**config.mk**
```make
export PLATFORM = ihp-sg13g2
export DESIGN_NAME = perceptron_stream_core
export DESIGN_NICKNAME = d
export VERILOG_FILES = /design/src/rtl/perceptron_stream_core.sv
export SDC_FILE = /design/constraint.sdc
export NUM_CORES = 1
export LEC_CHECK = 0
export ABC_AREA = 1
export BUFFER_PORTS_ARGS = -buffer_cell sg13g2_buf_4
export CORE_MARGIN = 22
export CORE_UTILIZATION = 60
export CTS_BUF_LIST = sg13g2_buf_8 sg13g2_buf_16
export CTS_CLUSTER_DIAMETER = 60
export DETAILED_ROUTE_END_ITERATION = 12
export PLACE_DENSITY = 0.76
export SLEW_MARGIN = 20
export SYNTH_ARGS = -nofsm -noshare
export SYNTH_HDL_FRONTEND = slang
export SYNTH_SLANG_ARGS = --single-unit
```
**constraint.sdc**
```tcl
create_clock -name clk -period 6.82 [get_ports clk]
set_input_delay 0.682 -clock clk [delete_from_list [all_inputs] [get_ports clk]]
set_output_delay 0.682 -clock clk [all_outputs]
set_load 0.05 [all_outputs]
```
**src/rtl/perceptron_stream_core.sv**
```systemverilog
// perceptron_stream_core
// N-input perceptron engine behind a byte-stream command port.
//   'W' + N weights + bias -> ACK (0x06), weights committed atomically on the bias byte
//   'E' + N inputs         -> one result byte after an N-cycle sequential MAC
//   anything else          -> NAK (0x15)
// A silent gap of TIMEOUT_CYCLES inside a frame aborts it with a NAK.
// Bytes arriving while computing or replying are dropped and flagged in rx_overrun.
//
// state  | meaning
// IDLE   | waiting for a command byte
// LOAD_W | collecting weight bytes into the shadow array, then the bias byte
// LOAD_X | collecting input bytes
// MAC    | one signed product accumulated per cycle
// RESP   | reply byte held on tx_data until tx_ready
module perceptron_stream_core #(
  parameter int N_INPUTS       = 4,
  parameter int OUT_MODE       = 0,
  parameter int TIMEOUT_CYCLES = 12000000
) (
  input  logic       clk,
  input  logic       rst_n,
  input  logic [7:0] rx_data,
  input  logic       rx_valid,
  output logic [7:0] tx_data,
  output logic       tx_valid,
  input  logic       tx_ready,
  output logic       busy,
  output logic       rx_overrun
);

  localparam int ACC_W = 16 + $clog2(N_INPUTS) + 1;
  localparam int IDX_W = (N_INPUTS > 1) ? $clog2(N_INPUTS) : 1;
  localparam int TMO_W = (TIMEOUT_CYCLES > 1) ? $clog2(TIMEOUT_CYCLES) : 1;

  localparam logic [IDX_W-1:0] LAST_IDX = IDX_W'(N_INPUTS - 1);
  // The counter is reloaded on every byte and expires when it reaches zero,
  // so the abort fires after exactly TIMEOUT_CYCLES quiet cycles.
  localparam logic [TMO_W-1:0] TMO_LOAD = TMO_W'(TIMEOUT_CYCLES - 1);
  localparam logic signed [ACC_W-1:0] SAT_MAX = ACC_W'(127);
  localparam logic signed [ACC_W-1:0] SAT_MIN = ~SAT_MAX;

  localparam logic [7:0] CMD_W   = 8'h57;
  localparam logic [7:0] CMD_E   = 8'h45;
  localparam logic [7:0] RSP_ACK = 8'h06;
  localparam logic [7:0] RSP_NAK = 8'h15;

  typedef enum logic [2:0] {
    S_IDLE,
    S_LOAD_W,
    S_LOAD_X,
    S_MAC,
    S_RESP
  } state_t;

  state_t                    state_q, state_d;
  logic [IDX_W-1:0]          idx_q, idx_d;
  logic                      bias_ph_q, bias_ph_d;
  logic [TMO_W-1:0]          tmo_q, tmo_d;
  logic signed [ACC_W-1:0]   acc_q, acc_d;
  logic                      tx_valid_q, tx_valid_d;
  logic [7:0]                tx_data_q, tx_data_d;
  logic                      overrun_q, overrun_d;

  logic [7:0]                wsh_q [N_INPUTS];
  logic [7:0]                w_q   [N_INPUTS];
  logic [7:0]                x_q   [N_INPUTS];
  logic [7:0]                bias_q;

  logic                      wsh_we;
  logic                      x_we;
  logic                      commit;
  logic signed [15:0]        prod;
  logic signed [ACC_W-1:0]   sum;

  function automatic logic [7:0] reply_byte(input logic signed [ACC_W-1:0] s);
    if (OUT_MODE == 0) return s[ACC_W-1] ? 8'h00 : 8'h01;
    if (s > SAT_MAX) return 8'h7F;
    if (s < SAT_MIN) return 8'h80;
    return s[7:0];
  endfunction

  // Next-state, counters and reply generation.
  always_comb begin
    state_d    = state_q;
    idx_d      = idx_q;
    bias_ph_d  = bias_ph_q;
    tmo_d      = tmo_q;
    acc_d      = acc_q;
    tx_valid_d = tx_valid_q;
    tx_data_d  = tx_data_q;
    overrun_d  = overrun_q;
    wsh_we     = 1'b0;
    x_we       = 1'b0;
    commit     = 1'b0;
    prod       = $signed(w_q[idx_q]) * $signed(x_q[idx_q]);
    sum        = acc_q + {{(ACC_W-16){prod[15]}}, prod};

    case (state_q)
      S_IDLE: begin
        if (rx_valid) begin
          idx_d     = '0;
          bias_ph_d = 1'b0;
          tmo_d     = TMO_LOAD;
          if (rx_data == CMD_W) begin
            state_d = S_LOAD_W;
          end else if (rx_data == CMD_E) begin
            state_d = S_LOAD_X;
          end else begin
            tx_data_d  = RSP_NAK;
            tx_valid_d = 1'b1;
            state_d    = S_RESP;
          end
        end
      end

      S_LOAD_W: begin
        if (rx_valid) begin
          tmo_d = TMO_LOAD;
          if (bias_ph_q) begin
            commit     = 1'b1;
            tx_data_d  = RSP_ACK;
            tx_valid_d = 1'b1;
            state_d    = S_RESP;
          end else begin
            wsh_we = 1'b1;
            if (idx_q == LAST_IDX) bias_ph_d = 1'b1;
            else                   idx_d     = idx_q + IDX_W'(1);
          end
        end else if (tmo_q == '0) begin
          tx_data_d  = RSP_NAK;
          tx_valid_d = 1'b1;
          state_d    = S_RESP;
        end else begin
          tmo_d = tmo_q - TMO_W'(1);
        end
      end

      S_LOAD_X: begin
        if (rx_valid) begin
          tmo_d = TMO_LOAD;
          x_we  = 1'b1;
          if (idx_q == LAST_IDX) begin
            idx_d   = '0;
            acc_d   = {{(ACC_W-8){bias_q[7]}}, bias_q};
            state_d = S_MAC;
          end else begin
            idx_d = idx_q + IDX_W'(1);
          end
        end else if (tmo_q == '0) begin
          tx_data_d  = RSP_NAK;
          tx_valid_d = 1'b1;
          state_d    = S_RESP;
        end else begin
          tmo_d = tmo_q - TMO_W'(1);
        end
      end

      S_MAC: begin
        if (rx_valid) overrun_d = 1'b1;
        acc_d = sum;
        if (idx_q == LAST_IDX) begin
          tx_data_d  = reply_byte(sum);
          tx_valid_d = 1'b1;
          state_d    = S_RESP;
        end else begin
          idx_d = idx_q + IDX_W'(1);
        end
      end

      S_RESP: begin
        if (rx_valid) overrun_d = 1'b1;
        if (tx_ready) begin
          tx_valid_d = 1'b0;
          state_d    = S_IDLE;
        end
      end

      default: state_d = S_IDLE;
    endcase
  end

  // Control state registers.
  always_ff @(posedge clk or negedge rst_n) begin
    if (!rst_n) begin
      state_q    <= S_IDLE;
      idx_q      <= '0;
      bias_ph_q  <= 1'b0;
      tmo_q      <= '0;
      acc_q      <= '0;
      tx_valid_q <= 1'b0;
      tx_data_q  <= '0;
      overrun_q  <= 1'b0;
    end else begin
      state_q    <= state_d;
      idx_q      <= idx_d;
      bias_ph_q  <= bias_ph_d;
      tmo_q      <= tmo_d;
      acc_q      <= acc_d;
      tx_valid_q <= tx_valid_d;
      tx_data_q  <= tx_data_d;
      overrun_q  <= overrun_d;
    end
  end

  // Weight, bias and input storage; active weights change only on a complete 'W' frame.
  always_ff @(posedge clk or negedge rst_n) begin
    if (!rst_n) begin
      for (int i = 0; i < N_INPUTS; i++) begin
        wsh_q[i] <= '0;
        w_q[i]   <= '0;
        x_q[i]   <= '0;
      end
      bias_q <= '0;
    end else begin
      if (wsh_we) wsh_q[idx_q] <= rx_data;
      if (x_we)   x_q[idx_q]   <= rx_data;
      if (commit) begin
        for (int i = 0; i < N_INPUTS; i++) w_q[i] <= wsh_q[i];
        bias_q <= rx_data;
      end
    end
  end

  assign tx_data    = tx_data_q;
  assign tx_valid   = tx_valid_q;
  assign busy       = (state_q != S_IDLE);
  assign rx_overrun = overrun_q;

endmodule

```
Word level (Yosys, flattened, before mapping)
Cells that the tools add are included.

word-level totals
  output and inout port bits = 11
  bits in registers = 163
  word-level logic and storage cells = 135

operators by class
  order comparisons = 2
  $mul = 1
  equality and inequality tests = 20
  multiplexer cells = 68
  bitwise logic cells = 1
  $add $sub $neg = 3
  reduce and logical (&&, ||, !) cells = 19

operators by type and width
  operator                 number
  $mux W8                  13
  $mux W24                 3
  $bwmux W32               2
  $pmux W24 S2             1
  $mux W19                 2
  $pmux W19 S2             1
  $bmux W8 S2              2
  $pmux W8 S4              1
  $mux W3                  10
  $logic_not A24 Y1        1
  $sub A24 B1 Y24 const B  1
  $mux W1                  22
  $ne A2 B2 Y1 const B     10
  $add A19 B19 Y19         1
  $demux W8 S2             1
  $eq A8 B7 Y1 const B     2
  $mul A8 B8 Y16           1
  $pmux W3 S5              1
  $mux W2                  6
  $reduce_and A5 Y1        2
  $ne A3 B3 Y1 const B     3
  $reduce_and A3 Y1        3
  $pmux W2 S4              1
  $reduce_and A8 Y1        1
  other kinds (19)         23

Depth between registers and ports, before layout
  depth after elaboration = 9
  mapped depth = 48
  depth with buffers taken out = 46

Least setup slack after synthesis
No wires, ideal clock.

  kind = register to register
  start = register idx_q[1]
  end = register acc_q[18]
  arrival = 3.185 ns
  setup time = 0.119 ns
  setup slack = 3.516 ns
  path buffers = 3
  cell stages (with the launch flop) = 35
  path through = dfrbpq_1 buf_16 inv_8 nor2_2 buf_4 nand2_1 o21ai_1 nor2b_1 buf_2 nor2_1 mux2_1 xnor2_1 inv_4 xnor2_1 xor2_1 nor2b_1 a21oi_1 xor2_1 xor2_1 or2_1 nand2_2 nor2_1 nand3_1 nand2_2 xnor2_1 xnor2_1 nand3_1 nand2_2 nand3_1 nand2_2 nand3_1 nand3_1 nand3_1 nand2_1 nand2_2

on the way
  word-level cells in the longest chain between the ends = 7
  elaborated cells on any way between the ends = 13

RTL lines
  element                                      RTL line  text
  start: declaration                           56        logic [IDX_W-1:0] idx_q, idx_d;
  start signal: assignment                     195       idx_q <= idx_d;
  $not A2 Y3 (implied by the code)             95        prod = $signed(w_q[idx_q]) * $signed(x_q[idx_q]);
  $bmux W8 S2                                  95
  $mux W8 (implied by the code) (2 in series)  95
  $mul A8 B8 Y16                               95
  $add A19 B19 Y19                             96        sum = acc_q + {{(ACC_W-16){prod[15]}}, prod};
  $pmux W19 S2                                 98        case (state_q)
  end signal: assignment                       189       acc_q <= '0;
  end signal: assignment                       198       acc_q <= acc_d;
  end: declaration                             59        logic signed [ACC_W-1:0] acc_q, acc_d;

Several ways; a longest one is shown, not always the timed one. The select of a mux whose other input is x is not followed.
A chain may end at the register's enable or synchronous reset.

Final worst setup path
  start = register idx_q[0]
  end = register acc_q[18]

Same word-level chain as after synthesis.

==> flow_summary.yaml <==
setup_path:
  worst_setup_path_start_kind: "flip-flop"
  cpPeakStageDelay_ns: 0.25
  worst_ep_required_time_ns: 7.07
  worst_path_most_repeated_cell: "nand2_1"
  critPathKind: "flip-flop to flip-flop"
  timing.rr.start: "idx_q[0]$_DFFE_PN0P_"
  reg2reg_setup_slack_ns: 2.67
  cp_max_fo: 8
  data_arrival_time_at_the_worst_slack_endpoint_ns: 4.40
  category_of_the_worst_setup_path_capture_point: "flip-flop"
  crit_path_start: "idx_q[0]$_DFFE_PN0P_"
  slowest_cell_on_the_critical_path: "dfrbpq_1"
floorplan:
  number_of_top_level_pins: 23
  rows: 48
  core_area_um2: 33010
  initial_core_utilization_pct: 60.36
  fp.dieH_um: 226.2
  die_x_um: 226.2
  tapCellCount: 0
  fp.dieArea_um2: 51180
final_layout:
  layout-area-overhead-vs-synth_pct: 9.390
  fill_cells: 1692
  seqCellArea_um2: 7985
  num-nets-final: 1606
  stdcell_count: 1595
  layout_commonest_cell: "nand2_1"
  multiInputGateArea_um2: 10270
  layout-drive-gt1-share_pct: 11.10
  layout_common_cells: "291 x nand2_1, 183 x inv_1, 163 x dfrbpq_1"
  n_antenna_cell: 0
routing:
  routed-via-count: 9698
  detail_route.drc_violations: 0
  detail_routed_net_length_per_standard_cell_um: 22.26
  ant_nets: 0
  dr.pass1.iters: 4
  dr.first_iter.drc_count: 564
  drt-vias-per-instance: 6.080
  totalWireLength_mm: 35.51
timing:
  fanout_violations: 1
  hold_violations_final: 0
  min_period_over_period_pct: 60.82
  report.final.slew_viol_count: 0
  max_slew_margin_pct: 82.01
  worst_clock_skew_ns: 0.007833
  rsz0062_at_grt: "no"
  period_needed_ns: 4.148
  fmax_ghz: 0.2411
  whs_ns: 0.2750
  worst_pin_slew_ns: 0.4510
  finalSetupTns_ns: 0
  report.final.setup_viol: 0
grt:
  gr-usage-all-layers_pct: 9.398
  first_pass_grt_wire_length_mm: 57.97
  grt-ovfl-total: 0
  antenna_violations_before_repair: 0
  maximum_number_of_pins_on_one_net_before_global_route_repair: 17
  grt_pass1_vias: 9599
placed_design:
  number_of_placed_instances_with_taps_included: 1543
  place.detailed.hpwl_mm: 27.00
  io_buffer_count: 22
  gpl.final_weighted_congestion: 0.4901
clock_network:
  cts_made_buffers: 49
  cts_max_level: 5
  cts_repair_resize_count: 0
  clk-insertion-delay-late_ns: 0.37
  cts_sinks: 163
  ctsRootBufferMaster: "buf_8"
  clock_path_buffers: 3
  post_cts_hold_buffer_count: 0
  path_clk_slew_ns: 0.02
  cts_tree: "built"
  post_cts_setup_repair_buffer_count: 0
yosys:
  yosys_register_bits: 163
  mappedNetlistArea_um2: 19920
  post_synth_num_cell_types: 33
  synth_cells: 1482
  ys_dominant_reg_cell: "dfrbpq_1"
  synth.yosys.warnings: 1
  syn_area_per_cell_um2: 13.44
  ys_seq_area_share_pct: 40.08
  syn-num-nets: 1494
hold_path:
  worst_hold_startpoint: "tx_data[7]$_DFFE_PN0P_"
  hold_path.class: "flip-flop to flip-flop"
flow_run:
  maxCapViolations: 0
status:
  violations_in_the_final_reports: "fanout limit"
  result_of_the_run: "finished, violations left"
==> synth_stat cells, types with 8 or more instances <==
library cell | number | area [µm²]
xor2_1 | 34 | 493.5
a21oi_1 | 52 | 471.7
a22oi_1 | 26 | 282.1
buf_4 | 8 | 116.1
a21o_1 | 13 | 165.1
nor2_1 | 126 | 914.5
nor2b_1 | 40 | 362.9
nand2b_1 | 17 | 154.2
nand3_1 | 97 | 880.0
o21ai_1 | 162 | 1470
nand2_1 | 291 | 2112
dfrbpq_1 | 163 | 7985
nor2_2 | 43 | 468.1
inv_1 | 180 | 979.8
inv_2 | 14 | 101.6
xnor2_1 | 87 | 1263
nand2_2 | 39 | 424.6
buf_1 | 19 | 137.9
mux2_1 | 25 | 453.6
==> final timing paths <==
path / endpoint / cells past startpoint
min in group asynchronous: wsh_q[25]$_DFFE_PN0P_ / 1
max: acc_q[18]$_DFFE_PN0P_ / 35
max reg2reg: acc_q[18]$_DFFE_PN0P_ / 35
min reg2reg: tx_data[7]$_DFFE_PN0P_ / 1
min: tx_data[7]$_DFFE_PN0P_ / 1
max in group asynchronous: acc_q[6]$_DFFE_PN0P_ / 6
==> final cells by class <==
type	count	share of cell area (%)
timing repair buffer	99	4.030
clock inverter	3	0.07493
sequential	163	36.64
multi-input combinational	1083	47.12
inverter	198	5.229
clock buffer	49	6.902
==> flip-flops by register name (all words and copies together), names as in the netlist <==
name	flops
tmo_q	24
x_q	32
rx_overrun	1
tx_data	8
acc_q	19
wsh_q	32
state_q	3
bias_ph_q	1
idx_q	2
w_q	32
tx_valid	1
bias_q	8
==> stage by stage <==
step / area [µm²] / setup slack (ns) / utilization, %
floorplan: 19920 / 3.516 / -
global route: 21790 / 2.204 / 66.02
detailed placement: 20270 / 2.716 / 61.42
finish: 21790 / 2.672 / 66.02
CTS: 21790 / 2.699 / 66.02
global placement: 20270 / 2.886 / 61.42
==> worst max-delay path, delay by kind of cell (launching register included) <==
kind | cells | cell delay (ns)
xor+xnor | 8 | 1.21
flops | 1 | 0.25
buf+inv | 4 | 0.57
compound gates | 2 | 0.16
simple gates | 21 | 1.82
==> routing by layer <==
| metal | wire length (µm) | GRT usage (%) | vias to the layer above |
|---|---|---|---|
| Metal1 | - | - | 5084 |
| Metal2 | 18620 | 23.59 | 4359 |
| Metal3 | 15430 | 14.75 | 255 |
| Metal4 | 1457 | 0.2419 | 0 |
| Metal5 | 0 | 0 | - |
==> cells by family (layout without fill, tap and decap cells) <==
family,count (synthesis),after routing,share of synthesized area [%]
flops,163,163,40.08
buf+inv,236,349,8.370
xor+xnor,121,121,8.816
mux,25,25,2.277
simple gates,679,679,28.10
compound gates,258,258,12.35
Power is left out: the tool's default activity adds up to more than one toggle a clock period on the data nets, which glitch-free logic cannot reach.
